[src/rtl/v_upd_ingress.sv]
// +--------------------------------------------------------------------------+
// | v_upd_ingress : update-command FIFO and gap-paced issue controller that  |
// | feeds the list engine's update bus.                                      |
// | Revision 1.0                                                             |
// +--------------------------------------------------------------------------+
`default_nettype none

package v_pkg;
  typedef logic [7:0]  id_t;
  typedef logic [3:0]  cmd_t;
  typedef logic [31:0] key_t;
  typedef logic [15:0] size_t;
endpackage

module v_upd_ingress #(
  parameter int DEPTH     = 8,
  parameter int ISSUE_GAP = 1,
  parameter int GAP_W     = 4
) (
  input  logic                     clk,
  input  logic                     rst_n,
  input  logic                     i_in_vld,
  output logic                     o_in_rdy,
  input  v_pkg::id_t               i_in_prod_id,
  input  v_pkg::cmd_t              i_in_cmd,
  input  v_pkg::key_t              i_in_key,
  input  v_pkg::size_t             i_in_size,
  input  logic                     i_busy_r,
  input  logic                     i_flush,
  output logic                     o_upd_vld_r,
  output v_pkg::id_t               o_upd_prod_id_r,
  output v_pkg::cmd_t              o_upd_cmd_r,
  output v_pkg::key_t              o_upd_key_r,
  output v_pkg::size_t             o_upd_size_r,
  output logic [$clog2(DEPTH):0]   o_occupancy_r,
  output logic                     o_empty,
  output logic                     o_ovf_r,
  output logic [31:0]              o_issue_cnt_r
);

  localparam int c_AW = $clog2(DEPTH);
  localparam int c_OW = c_AW + 1;

  typedef struct packed {
    v_pkg::id_t   prod_id;
    v_pkg::cmd_t  cmd;
    v_pkg::key_t  key;
    v_pkg::size_t size;
  } entry_t;

  entry_t            r_mem [DEPTH];
  logic [c_AW-1:0]   r_wr_ptr;
  logic [c_AW-1:0]   r_rd_ptr;
  logic [GAP_W-1:0]  r_gap;
  logic              w_full;
  logic              w_push;
  logic              w_issue;
  entry_t            w_head;
  entry_t            w_in;

  // Full/empty come from the occupancy register so that issue never depends
  // combinationally on the upstream inputs.
  assign w_full   = (o_occupancy_r == c_OW'(DEPTH));
  assign o_empty  = (o_occupancy_r == '0);
  assign o_in_rdy = rst_n & ~w_full & ~i_flush;
  assign w_push   = i_in_vld & o_in_rdy;
  assign w_issue  = ~o_empty & ~i_busy_r & (r_gap == '0) & ~i_flush;
  assign w_head   = r_mem[r_rd_ptr];
  assign w_in     = '{prod_id: i_in_prod_id, cmd: i_in_cmd, key: i_in_key, size: i_in_size};

  always_ff @(posedge clk) begin
    if (w_push) begin
      r_mem[r_wr_ptr] <= w_in;
    end
  end

  always_ff @(posedge clk or negedge rst_n) begin
    if (!rst_n) begin
      r_wr_ptr        <= '0;
      r_rd_ptr        <= '0;
      r_gap           <= '0;
      o_occupancy_r   <= '0;
      o_upd_vld_r     <= 1'b0;
      o_upd_prod_id_r <= '0;
      o_upd_cmd_r     <= '0;
      o_upd_key_r     <= '0;
      o_upd_size_r    <= '0;
      o_ovf_r         <= 1'b0;
      o_issue_cnt_r   <= '0;
    end else begin
      if (i_in_vld && !o_in_rdy) begin
        o_ovf_r <= 1'b1;
      end

      o_upd_vld_r <= w_issue;
      if (w_issue) begin
        o_upd_prod_id_r <= w_head.prod_id;
        o_upd_cmd_r     <= w_head.cmd;
        o_upd_key_r     <= w_head.key;
        o_upd_size_r    <= w_head.size;
        r_gap           <= GAP_W'(ISSUE_GAP);
        if (o_issue_cnt_r != 32'hFFFF_FFFF) begin
          o_issue_cnt_r <= o_issue_cnt_r + 32'd1;
        end
      end else if (r_gap != '0) begin
        r_gap <= r_gap - 1'b1;
      end

      if (i_flush) begin
        r_wr_ptr      <= '0;
        r_rd_ptr      <= '0;
        o_occupancy_r <= '0;
      end else begin
        if (w_push) begin
          r_wr_ptr <= r_wr_ptr + 1'b1;
        end
        if (w_issue) begin
          r_rd_ptr <= r_rd_ptr + 1'b1;
        end
        if (w_push && !w_issue) begin
          o_occupancy_r <= o_occupancy_r + 1'b1;
        end else if (!w_push && w_issue) begin
          o_occupancy_r <= o_occupancy_r - 1'b1;
        end
      end
    end
  end

endmodule

`default_nettype wire

[config.mk]
export PLATFORM = ihp-sg13g2
export DESIGN_NAME = v_upd_ingress
export DESIGN_NICKNAME = d
export VERILOG_FILES = /design/src/rtl/v_upd_ingress.sv
export SDC_FILE = /design/constraint.sdc
export NUM_CORES = 1
export LEC_CHECK = 0
export ABC_AREA = 1
export BUFFER_PORTS_ARGS = -buffer_cell sg13g2_buf_2
export CORE_MARGIN = 24
export CORE_UTILIZATION = 64
export DETAILED_ROUTE_END_ITERATION = 16
export PLACE_DENSITY_LB_ADDON = 0.25
export REMOVE_ABC_BUFFERS = 1
export SYNTH_ARGS = -nofsm -noshare
export SYNTH_HDL_FRONTEND = slang
export SYNTH_SLANG_ARGS = --single-unit
[constraint.sdc]
create_clock -name clk -period 4.2 [get_ports clk]
set_clock_uncertainty 0.05 [all_clocks]
set_input_delay 0.84 -clock clk [delete_from_list [all_inputs] [get_ports clk]]
set_output_delay 0.84 -clock clk [all_outputs]
set_load 0.03 [all_outputs]
# After elaboration in Yosys (flattened, before gate mapping)
# Memories as Yosys holds them, arrays and structs flattened. A register that Yosys moved wholly into a read port is not among the register bits.
# Cells that the tools add are included.
[totals]
reg_bits = 48
ramBits = 480
input_bits = 65
output_inout_bits = 100
elab_cells = 52
memories = 1
[memory_table]
columns = ["memory", "depth", "word_bits", "read_ports", "rd_clocked_by_memory_dff", "wr", "line", "rtl"]
rows = [
  ["r_mem", 8, 60, 1, 1, 1, "51", "entry_t r_mem [DEPTH];"],
]
[classes]
add_sub_neg = 6
eq_ne = 2
muxes = 11
bitwise_logic = 10
reduce_logical = 15
[ops]
columns = ["operator", "count"]
rows = [
  ["adder 32 x 1 -> 32 bit, second input constant", 1],
  ["inequality test 32 bit, second input constant", 1],
  ["two-way mux 4 bit", 5],
  ["two-way mux 3 bit", 4],
  ["logical NOT 4 bit", 2],
  ["subtractor 4 x 1 -> 4 bit, second input constant", 2],
  ["adder 3 x 1 -> 3 bit, second input constant", 2],
  ["bitwise AND 1 bit", 6],
  ["nonzero test 2 bit", 3],
  ["adder 4 x 1 -> 4 bit, second input constant", 1],
  ["== test 4 bit, second input constant", 1],
  ["logical NOT 1 bit", 4],
  ["inverter 1 bit", 4],
  ["nonzero test 4 bit", 1],
  ["logical AND 1 bit", 3],
  ["nonzero test 3 bit", 1],
  ["two-way mux 1 bit", 2],
  ["AND reduction 2 bit", 1],
]

# Logic depth before layout (Yosys ltp)
# Gate-level depths: netlist (run 1).
[logic_depth]
word_depth = 10
mapped_depth = 20
ltp_nobuf = 16

# Worst setup path after synthesis (run 1)
# OpenSTA, ideal clock, no wires.
[synth_timing]
path_type = "register to register"
from = "reg o_issue_cnt_r[0]"
to = "reg o_issue_cnt_r[10]"
setup_ns = 0.128
t_arrival_ns = 2.382
path_slack_ns = 1.640
path_stages_with_launch = 21
path_buffers = 4
path_cell_list = "dfrbpq_1 buf_8 nand3_1 nor3_2 nand4_1 nor3_2 nand4_1 buf_4 nor3_2 nand3_1 nor3_2 nand3_1 nor3_2 nand3_1 nor2_2 nand2_2 nand2_2 buf_8 buf_16 nand2_2 o21ai_1"
[synth_between]
elab_chain_cells = 2
[synth_lines]
columns = ["item", "line", "rtl"]
rows = [
  ["start: declaration", "38", "output logic [31:0] o_issue_cnt_r"],
  ["start signal: assignment", "103", "o_issue_cnt_r <= o_issue_cnt_r + 32'd1;"],
  ["parallel branches: the longest is 2 deep, another holds adder 32 x 1 -> 32 bit", "--", ""],
]
# Parallel ways; which one is timed is not known.
# A chain may end at the register's enable or synchronous reset.

# Worst setup path after layout (run 1)
[layout_timing]
from = "reg o_issue_cnt_r[0]"
to = "reg o_issue_cnt_r[7]"
# The elaborated chain is that of the path after synthesis.

==> impl_metrics.toml, run 1 <==
[status]
outcome = "finished with violations"
violations = "fanout limit"

[cts]
cts_resized = 0
max-clock-path-buffers = 3
htree_levels = 4
cts_made_buffers = 91
cts.sinks = 588
clk_latency_ns = 0.42
cts_tree = "done"
cts_setup_buffers = 0
root_buffer = "buf_8"
path_clk_slew_ns = 0.02
postCtsHoldBufs = 0

[global_routing]
grt_usage_pct = 12.3
antenna_found_initial = 0
grt_pass1_wl_um = 155000
overflow = 0
grt_pass1_vias = 22500
grt_max_degree = 17

[logic_synthesis]
ys_ff_latch = 588
ys_warn_count = 1
synth.avg_cell_area_um2 = 16.6
yosysUniqueCellTypes = 28
syn-cell-area_um2 = 48400
synth_top_flop_cell = "dfrbpq_1"
synthCells = 2917
yosysSeqAreaShare_pct = 59.5

[worst_setup_path]
arrival_ns = 3.50
reg2reg_depth = 18
cp-end-kind = "flop"
r2r_start = "o_issue_cnt_r[0]"
crit_fanout = 8
worstReg2RegEnd = "o_issue_cnt_r[7]"
critical_path_required_ns = 4.43
crit_start = "o_issue_cnt_r[0]"
criticalPathCategory = "flop to flop"
worst_setup_path_start_kind = "flop"
rrSetupSlack_ns = 0.93

[timing]
period_needed_ns = 3.27
drv_fanout = 1
period_share_pct = 77.9
slew_violations = 0
fmax_mhz = 306
relSlewSlack_pct = 66.8
hold_viol_final = 0
grt_setup_unrepaired = "false"
setup_violations = 0
tns_ns = 0
tightest_slew_ns = 0.833

[min_path]
hold_start = "r_gap[0]"
holdPathEnd = "r_gap[0]"
hp-class = "flop to flop"
min_path_cells = 1

[placed_design]
place_congestion = 0.496
dp_cells = 3649
portBuffers = 164
place.detailed.hpwl_um = 73100

[detailed_routing]
vias = 22700
remaining_drc_errors = 0
first_pass_iters = 7
wl_um = 99700
vias_per_cell = 6.05
wire_per_inst_um = 26.6
antenna_left = 0
first_iter_violations = 1340

[floorplan]
io_pins = 165
die-area_um2 = 104000
initial_core_util_pct = 64.7
fp.coreArea_um2 = 74900
dieHeight_um = 323
taps = 0
die_x_um = 323
rows = 72

[job]
maxCapViolCount = 0

[layout]
n_antenna_cell = 0
fin_cells = 3747
area_delta_synth_final_pct = 20.3
layout_common_cells = "nand2_1 (588), dfrbpq_1 (588), o21ai_1 (580)"
final_nets = 3807
drive_above_1_share_pct = 7.77

[power_and_ir_drop]
p_leak_uw = 1.43
power_density_nw_per_um2 = 278
vdd.ir_drop.worst_uv = 8950
## kinds of logic (layout without fill, tap and decap cells)
group | Yosys count | count (layout) | share of synthesized area [%]
other cells | 1 | 480 | 0.0150
simple gates | 1090 | 1090 | 18.3
xor+xnor | 28 | 28 | 0.839
mux | 4 | 4 | 0.150
buf+inv | 409 | 760 | 5.89
flops | 588 | 588 | 59.5
compound gates | 797 | 797 | 15.3
## power breakdown
group	total, uW	switching [uW]	internal [uW]
Clock	5010	1670	3340
Sequential	9000	310	8680
Combinational	2170	1380	790
Total	16200	3360	12800
## state kept, by name (all words and copies together), names as in the netlist
name / count
r_mem: 480
o_issue_cnt_r: 32
o_upd_key_r: 32
o_upd_size_r: 16
o_upd_prod_id_r: 8
o_occupancy_r: 4
o_upd_cmd_r: 4
r_gap: 4
r_rd_ptr: 3
r_wr_ptr: 3
o_ovf_r: 1
o_upd_vld_r: 1
## worst max path at each step
| stage | slack (ns) | endpoint | depth (start not counted) |
|---|---|---|---|
| global placement | 1.28 | o_issue_cnt_r[7] | 18 |
| floorplan | -0.78 | r_mem[4][0] | 6 |
| global route | 0.69 | o_issue_cnt_r[1] | 18 |
| detailed placement | 1.14 | o_issue_cnt_r[7] | 18 |
| CTS | 1.00 | o_issue_cnt_r[7] | 18 |
| finish | 0.93 | o_issue_cnt_r[7] | 18 |
## critical path: stages (launching register included)
cell and delay (ns):
dfrbpq_1 0.23, nand3_1 0.19, nor3_2 0.15, nand4_1 0.27
nor3_2 0.18, nand4_1 0.28, nor3_2 0.19, nand3_1 0.17
nor3_2 0.15, nand3_1 0.21, nor3_2 0.15, nand3_1 0.18
nor2_2 0.11, nand2_2 0.06, nand2_2 0.07, buf_1 0.15
buf_1 0.19, nand2_1 0.09, o21ai_1 0.05
## area by class of cell
| class | instances | area, um^2 |
|---|---|---|
| Fill cell | 2993 | 16600 |
| Inverter | 176 | 958 |
| Sequential cell | 588 | 28800 |
| Timing Repair Buffer | 486 | 3860 |
| Clock buffer | 97 | 4380 |
| Tie cell | 480 | 3480 |
| Multi-Input combinational cell | 1919 | 16800 |
| Clock inverter | 1 | 10.9 |
## stage by stage
step / area [um^2] / setup WS (ns) / total power (uW) / hold slack (ns) / utilization (%)
3_5_place_dp: 53900 / 1.14 / 11200 / 0.206 / 72.0
3_3_place_gp: 53900 / 1.28 / 11100 / 0.204 / 72.0
2_1_floorplan: 50000 / -0.776 / 10400 / 0.190 / -
4_1_cts: 58300 / 1.00 / 16200 / 0.213 / 77.8
5_1_grt: 58300 / 0.689 / 16700 / 0.233 / 77.8
6_report: 58300 / 0.930 / 16200 / 0.211 / 77.8
## layer usage
layer	global-route usage [%]	up-vias	wire [um]	part of all wire (%)
Metal1	-	11300	-	-
Metal2	31.2	10500	52200	52
Metal3	18.8	788	42600	43
Metal4	0.331	20	4680	4.7
Metal5	0.0395	-	180	0.18
## cells in the mapped netlist, types with 2 or more instances
cell type	instances	area [um^2]
nand2_1	588	4270
nor3_2	7	114
a21oi_1	152	1380
nand3_1	223	2020
buf_16	3	136
nand3b_1	2	25.4
a221oi_1	17	247
buf_8	4	94.3
buf_4	3	43.5
a21o_1	4	50.8
a22oi_1	44	477
nand4_1	8	87.1
inv_1	176	958
nor3_1	11	99.8
xnor2_1	28	406
o21ai_1	580	5260
mux2_1	4	72.6
and2_1	3	27.2
nand2_2	11	120
nand2b_1	198	1800
nor2_1	35	254
buf_1	223	1620
dfrbpq_1	588	28800
Power figures use the tool's default switching activity.
==> inputs of run 2 (changes only) <==
Settings changed: CORE_UTILIZATION 64 to 60.
Clock period 4.2 ns to 3.4 ns, I/O delays scaled along.
==> impl_metrics.toml, run 2 (synthesis results as in run 1) <==
[status]
outcome = "finished with violations"
violations = "fanout limit"

[detailed_routing]
wl_metal2_um = 52000
wire_per_inst_um = 26.5
top_layer_used = "Metal5"
antenna_left = 0
vias = 22700
remaining_drc_errors = 0
wl_um = 99600
metal4_wirelength_um = 3970
first_iter_violations = 1375
vias_per_cell = 6.03
first_pass_iters = 5
wl_metal3_um = 43500

[floorplan]
initial_core_util_pct = 61.0
rows = 74
fp.coreArea_um2 = 79400
taps = 0
die-area_um2 = 110000
die_x_um = 332
dieHeight_um = 332
io_pins = 165

[global_routing]
grt_pass1_wl_um = 154000
grt_max_degree = 17
grt_usage_pct = 11.5
overflow = 0
grt_pass1_vias = 22500
antenna_found_initial = 0

[worst_setup_path]
crit_top_cell = "nor3_2"
crit_chain = "nand3_1 > nor3_2 > nand4_1 > buf_2 > nor3_2 > nand4_1 > nor3_2 > nand3_1 > nor3_2 > nand3_1 > nor3_2 > nand3_1 > nor3_2 > nor2b_2 > buf_1 > buf_1 > o21ai_1"
worst_setup_path_start_kind = "flop"
rrSetupSlack_ns = 0.32
critical_path_required_ns = 3.53
arrival_ns = 3.22
r2r_start = "o_issue_cnt_r[0]"
crit_fanout = 8
slowest_stage = "dfrbpq_1"
critPathMaxStageDelay_ns = 0.24
criticalPathCategory = "flop to flop"
reg2reg_depth = 17
cp-end-kind = "flop"
worstReg2RegEnd = "o_issue_cnt_r[3]"

[layout]
final_area_um2 = 58400
largest_register_ffs = 480
layout_common_cells = "nand2_1 (588), dfrbpq_1 (588), o21ai_1 (580)"
num-fill-cells = 3428
final_nets = 3818
post-route-util_pct = 73.6
largest_register = "r_mem"
n_antenna_cell = 0
drive_above_1_share_pct = 7.98
reg.largest.list = "r_mem: 480 flops, o_issue_cnt_r: 32 flops, o_upd_key_r: 32 flops"
area_delta_synth_final_pct = 20.6

[power_and_ir_drop]
power_density_nw_per_um2 = 343
p_leak_uw = 1.69
vdd.ir_drop.worst_uv = 5730

[cts]
path_clk_slew_ns = 0.02
htree_levels = 4
postCtsHoldBufs = 0
max-clock-path-buffers = 3
cts_resized = 0
root_buffer = "buf_16"
cts.sinks = 588
clk_latency_ns = 0.32
cts_made_buffers = 91
cts_tree = "done"

[timing]
period_share_pct = 90.7
setup_violations = 0
layout_setup_ws_ns = 0.317
drv_fanout = 1
fmax_mhz = 324
worst_hold_slack_ns = 0.226
tightest_slew_ns = 0.501
relSlewSlack_pct = 80.0
tns_ns = 0
grt_setup_unrepaired = "false"
slew_violations = 0
hold_viol_final = 0
period_needed_ns = 3.08

[placed_design]
place_area_um2 = 54000
place_congestion = 0.517
place.detailed.hpwl_um = 73300
place_ws_ns = 0.406
portBuffers = 164

[min_path]
hp-class = "flop to flop"
min_path_cells = 1
holdPathEnd = "r_gap[0]"
hold_start = "r_gap[0]"

[job]
maxCapViolCount = 0
[run 2: routing by layer]
metal   GRT usage (%)  vias up
Metal1              -    11400
Metal2           28.6    10600
Metal4          0.267        7
Metal5              0        -
Metal3           18.1      660
[run 2: final cells by class]
class / count / area [um^2] / area share [%]
Clock buffer: 97 / 4400 / 7.54
Sequential cell: 588 / 28800 / 49.3
Inverter: 176 / 958 / 1.64
Tie cell: 480 / 3480 / 5.97
Timing Repair Buffer: 497 / 3980 / 6.81
Multi-Input combinational cell: 1919 / 16800 / 28.7
Clock inverter: 1 / 10.9 / 0.0186
[run 2: through the flow]
step                instances  power (uW)
floorplan                3163       12900
global placement         3658       13700
finish                   3758       20000
CTS                      3756       20000
global route             3758       20600
detailed placement       3658       13800
[run 2: where the power goes]
part           switching (uW)  internal [uW]
Sequential                401          10700
Clock                    2050           4140
Combinational            1700            977
Total                    4160          15800
[run 2: worst max-delay path by stage]
stage,to,cells after the start,slack [ns],from
finish,o_issue_cnt_r[3],17,0.32,o_issue_cnt_r[0]
global route,o_issue_cnt_r[2],17,0.05,o_issue_cnt_r[0]
CTS,o_issue_cnt_r[3],16,0.31,o_issue_cnt_r[0]
detailed placement,o_issue_cnt_r[3],16,0.41,o_issue_cnt_r[1]
global placement,o_issue_cnt_r[6],16,0.61,o_issue_cnt_r[0]
floorplan,r_mem[4][0],6,-1.42,i_flush
[run 2: repair_timing]
| item | 4_1_cts | 5_1_grt |
|---|---|---|
| setup buffers | 0 | 2 |
| endpoints found under the hold margin | 0 | 0 |
| endpoints found under the setup margin | 0 | 1 |
[run 2: critical path: cells and delay by family, from the launching register on]
family	cells	cell delay [ns]
AO/OA/AOI/OAI	1	0.11
buffers and inverters	3	0.43
flip-flops	1	0.24
AND/OR/NAND/NOR	13	2.12
==> inputs of run 3 (changes only) <==
Settings changed: RECOVER_POWER set to 100, SLEW_MARGIN set to 40.
==> impl_metrics.toml, run 3 (synthesis results as in run 1) <==
[worst_setup_path]
cp-end-kind = "flop"
crit_top_cell = "nor3_2"
cp-endpoint = "o_issue_cnt_r[3]"
crit_buf_inv = 3
criticalPathCategory = "flop to flop"
crit_chain = "nand3_1 > nor3_2 > nand4_1 > buf_2 > nor3_2 > nand4_1 > nor3_2 > nand3_1 > nor3_2 > nand3_1 > nor3_2 > nand3_1 > nor3_2 > nor2b_2 > buf_1 > buf_1 > o21ai_1"
rrSetupSlack_ns = 0.32
arrival_ns = 3.21
cp.depth = 17
critPathMaxStageDelay_ns = 0.24
slowest_stage = "dfrbpq_1"
crit_start = "o_issue_cnt_r[0]"
r2r_start = "o_issue_cnt_r[0]"
crit_fanout = 8
worst_setup_path_start_kind = "flop"
critPathTopFamily = "simple AND/OR/NAND/NOR gates"
critical_path_required_ns = 3.54
worstReg2RegEnd = "o_issue_cnt_r[3]"
reg2reg_depth = 17

[cts]
max-clock-path-buffers = 3
htree_levels = 4
postCtsHoldBufs = 0
cts_setup_buffers = 0
cts_tree = "done"
cts_made_buffers = 91
clk_latency_ns = 0.32
cts_resized = 0
root_buffer = "buf_16"
path_clk_slew_ns = 0.02
cts.sinks = 588

[power_and_ir_drop]
seqPwrFrac_pct = 55.9
p_switching_uw = 4150
power_density_nw_per_um2 = 342
p_leak_uw = 1.68
pwr-share-comb_pct = 13.0
vdd.ir_drop.worst_uv = 5420
p_sw_share_pct = 20.9
intPower_uw = 15800
pwr-share-clk_pct = 31.2

[floorplan]
initial_core_util_pct = 61.0
io_pins = 165
die_x_um = 332
taps = 0
die-area_um2 = 110000
dieHeight_um = 332
fp.coreArea_um2 = 79400
rows = 74

[detailed_routing]
metal4_wirelength_um = 3990
wl_metal2_um = 51900
vias = 22700
remaining_drc_errors = 0
antenna_left = 0
vias_per_cell = 6.04
top_layer_used = "Metal5"
wl_um = 99500
first_pass_iters = 6
first_iter_violations = 1341
wl_metal3_um = 43500
wire_per_inst_um = 26.5

[global_routing]
grt_max_degree = 17
antenna_found_initial = 0
grt_pass1_wl_um = 154000
grt_usage_pct = 11.5
grt_pass1_vias = 22500
overflow = 0

[layout]
largest_register = "r_mem"
final_common_cell = "nand2_1"
area_delta_synth_final_pct = 20.1
layout_common_cells = "nand2_1 (590), dfrbpq_1 (588), o21ai_1 (580)"
reg.largest.list = "r_mem: 480 flops, o_issue_cnt_r: 32 flops, o_upd_key_r: 32 flops"
n_antenna_cell = 0
num-fill-cells = 3497
largest_register_ffs = 480
fin_cells = 3758
final_nets = 3818
drive_above_1_share_pct = 4.76

[placed_design]
place.detailed.hpwl_um = 73300
place_congestion = 0.517
dp_cells = 3658
portBuffers = 164

[timing]
relSlewSlack_pct = 81.5
fmax_mhz = 325
drv_fanout = 1
grt_setup_unrepaired = "false"
hold_viol_final = 0
tightest_slew_ns = 0.464
tns_ns = 0
period_needed_ns = 3.08
slew_violations = 0
period_share_pct = 90.5
setup_violations = 0

[min_path]
hold_start = "r_gap[0]"
min_path_cells = 1
hp-class = "flop to flop"

[status]
violations = "fanout limit"
outcome = "finished with violations"

[job]
maxCapViolCount = 0
==> run 3: layer usage <==
layer | GRT usage [%] | vias to the layer above
Metal5 | 0 | -
Metal4 | 0.267 | 18
Metal1 | - | 11400
Metal3 | 18.1 | 631
Metal2 | 28.6 | 10700
==> run 3: layout make-up <==
class / instances / area (um^2) / share of cell area [%]
timing repair buffer: 497 / 3720 / 6.40
multi-input combinational: 1919 / 16700 / 28.8
clock buffer: 97 / 4400 / 7.57
tie: 480 / 3480 / 5.99
sequential: 588 / 28800 / 49.6
clock inverter: 1 / 10.9 / 0.0187
inverter: 176 / 958 / 1.65
==> run 3: worst min path at each step <==
stage | endpoint | slack, ns
after floorplan | r_gap[0] | 0.19
after global placement | r_gap[0] | 0.20
after detailed placement | r_gap[0] | 0.22
after CTS | r_gap[0] | 0.23
after global routing | r_gap[0] | 0.24
final | r_gap[0] | 0.23
==> run 3: stage by stage <==
| step | power [uW] | cell area (um^2) | setup slack (ns) | hold slack [ns] | utilization (%) |
|---|---|---|---|---|---|
| after global routing | 20500 | 58100 | 0.0479 | 0.237 | 73.3 |
| after detailed placement | 13800 | 54000 | 0.406 | 0.219 | 68.0 |
| final | 19900 | 58100 | 0.321 | 0.225 | 73.3 |
| after CTS | 20000 | 58400 | 0.307 | 0.225 | 73.6 |
| after floorplan | 12900 | 50000 | -1.42 | 0.190 | - |
| after global placement | 13700 | 54000 | 0.605 | 0.200 | 68.0 |
==> run 3: power groups by stage <==
stage | registers, uW | logic [uW] | clock network (uW)
2_1_floorplan | 11500 | 1380 | 0
3_3_place_gp | 11200 | 2560 | 0
3_5_place_dp | 11200 | 2640 | 0
4_1_cts | 11100 | 2680 | 6200
5_1_grt | 11200 | 2870 | 6450
6_report | 11100 | 2580 | 6200
==> run 3: worst reg2reg max path: stages, from the launching register on <==
cell and delay (ns):
dfrbpq_1 0.24, nand3_1 0.20, nor3_2 0.17, nand4_1 0.15, buf_2 0.12, nor3_2 0.11, nand4_1 0.22, nor3_2 0.19
nand3_1 0.19, nor3_2 0.16, nand3_1 0.19, nor3_2 0.14, nand3_1 0.18, nor3_2 0.12, nor2b_2 0.09, buf_1 0.15
buf_1 0.16, o21ai_1 0.12
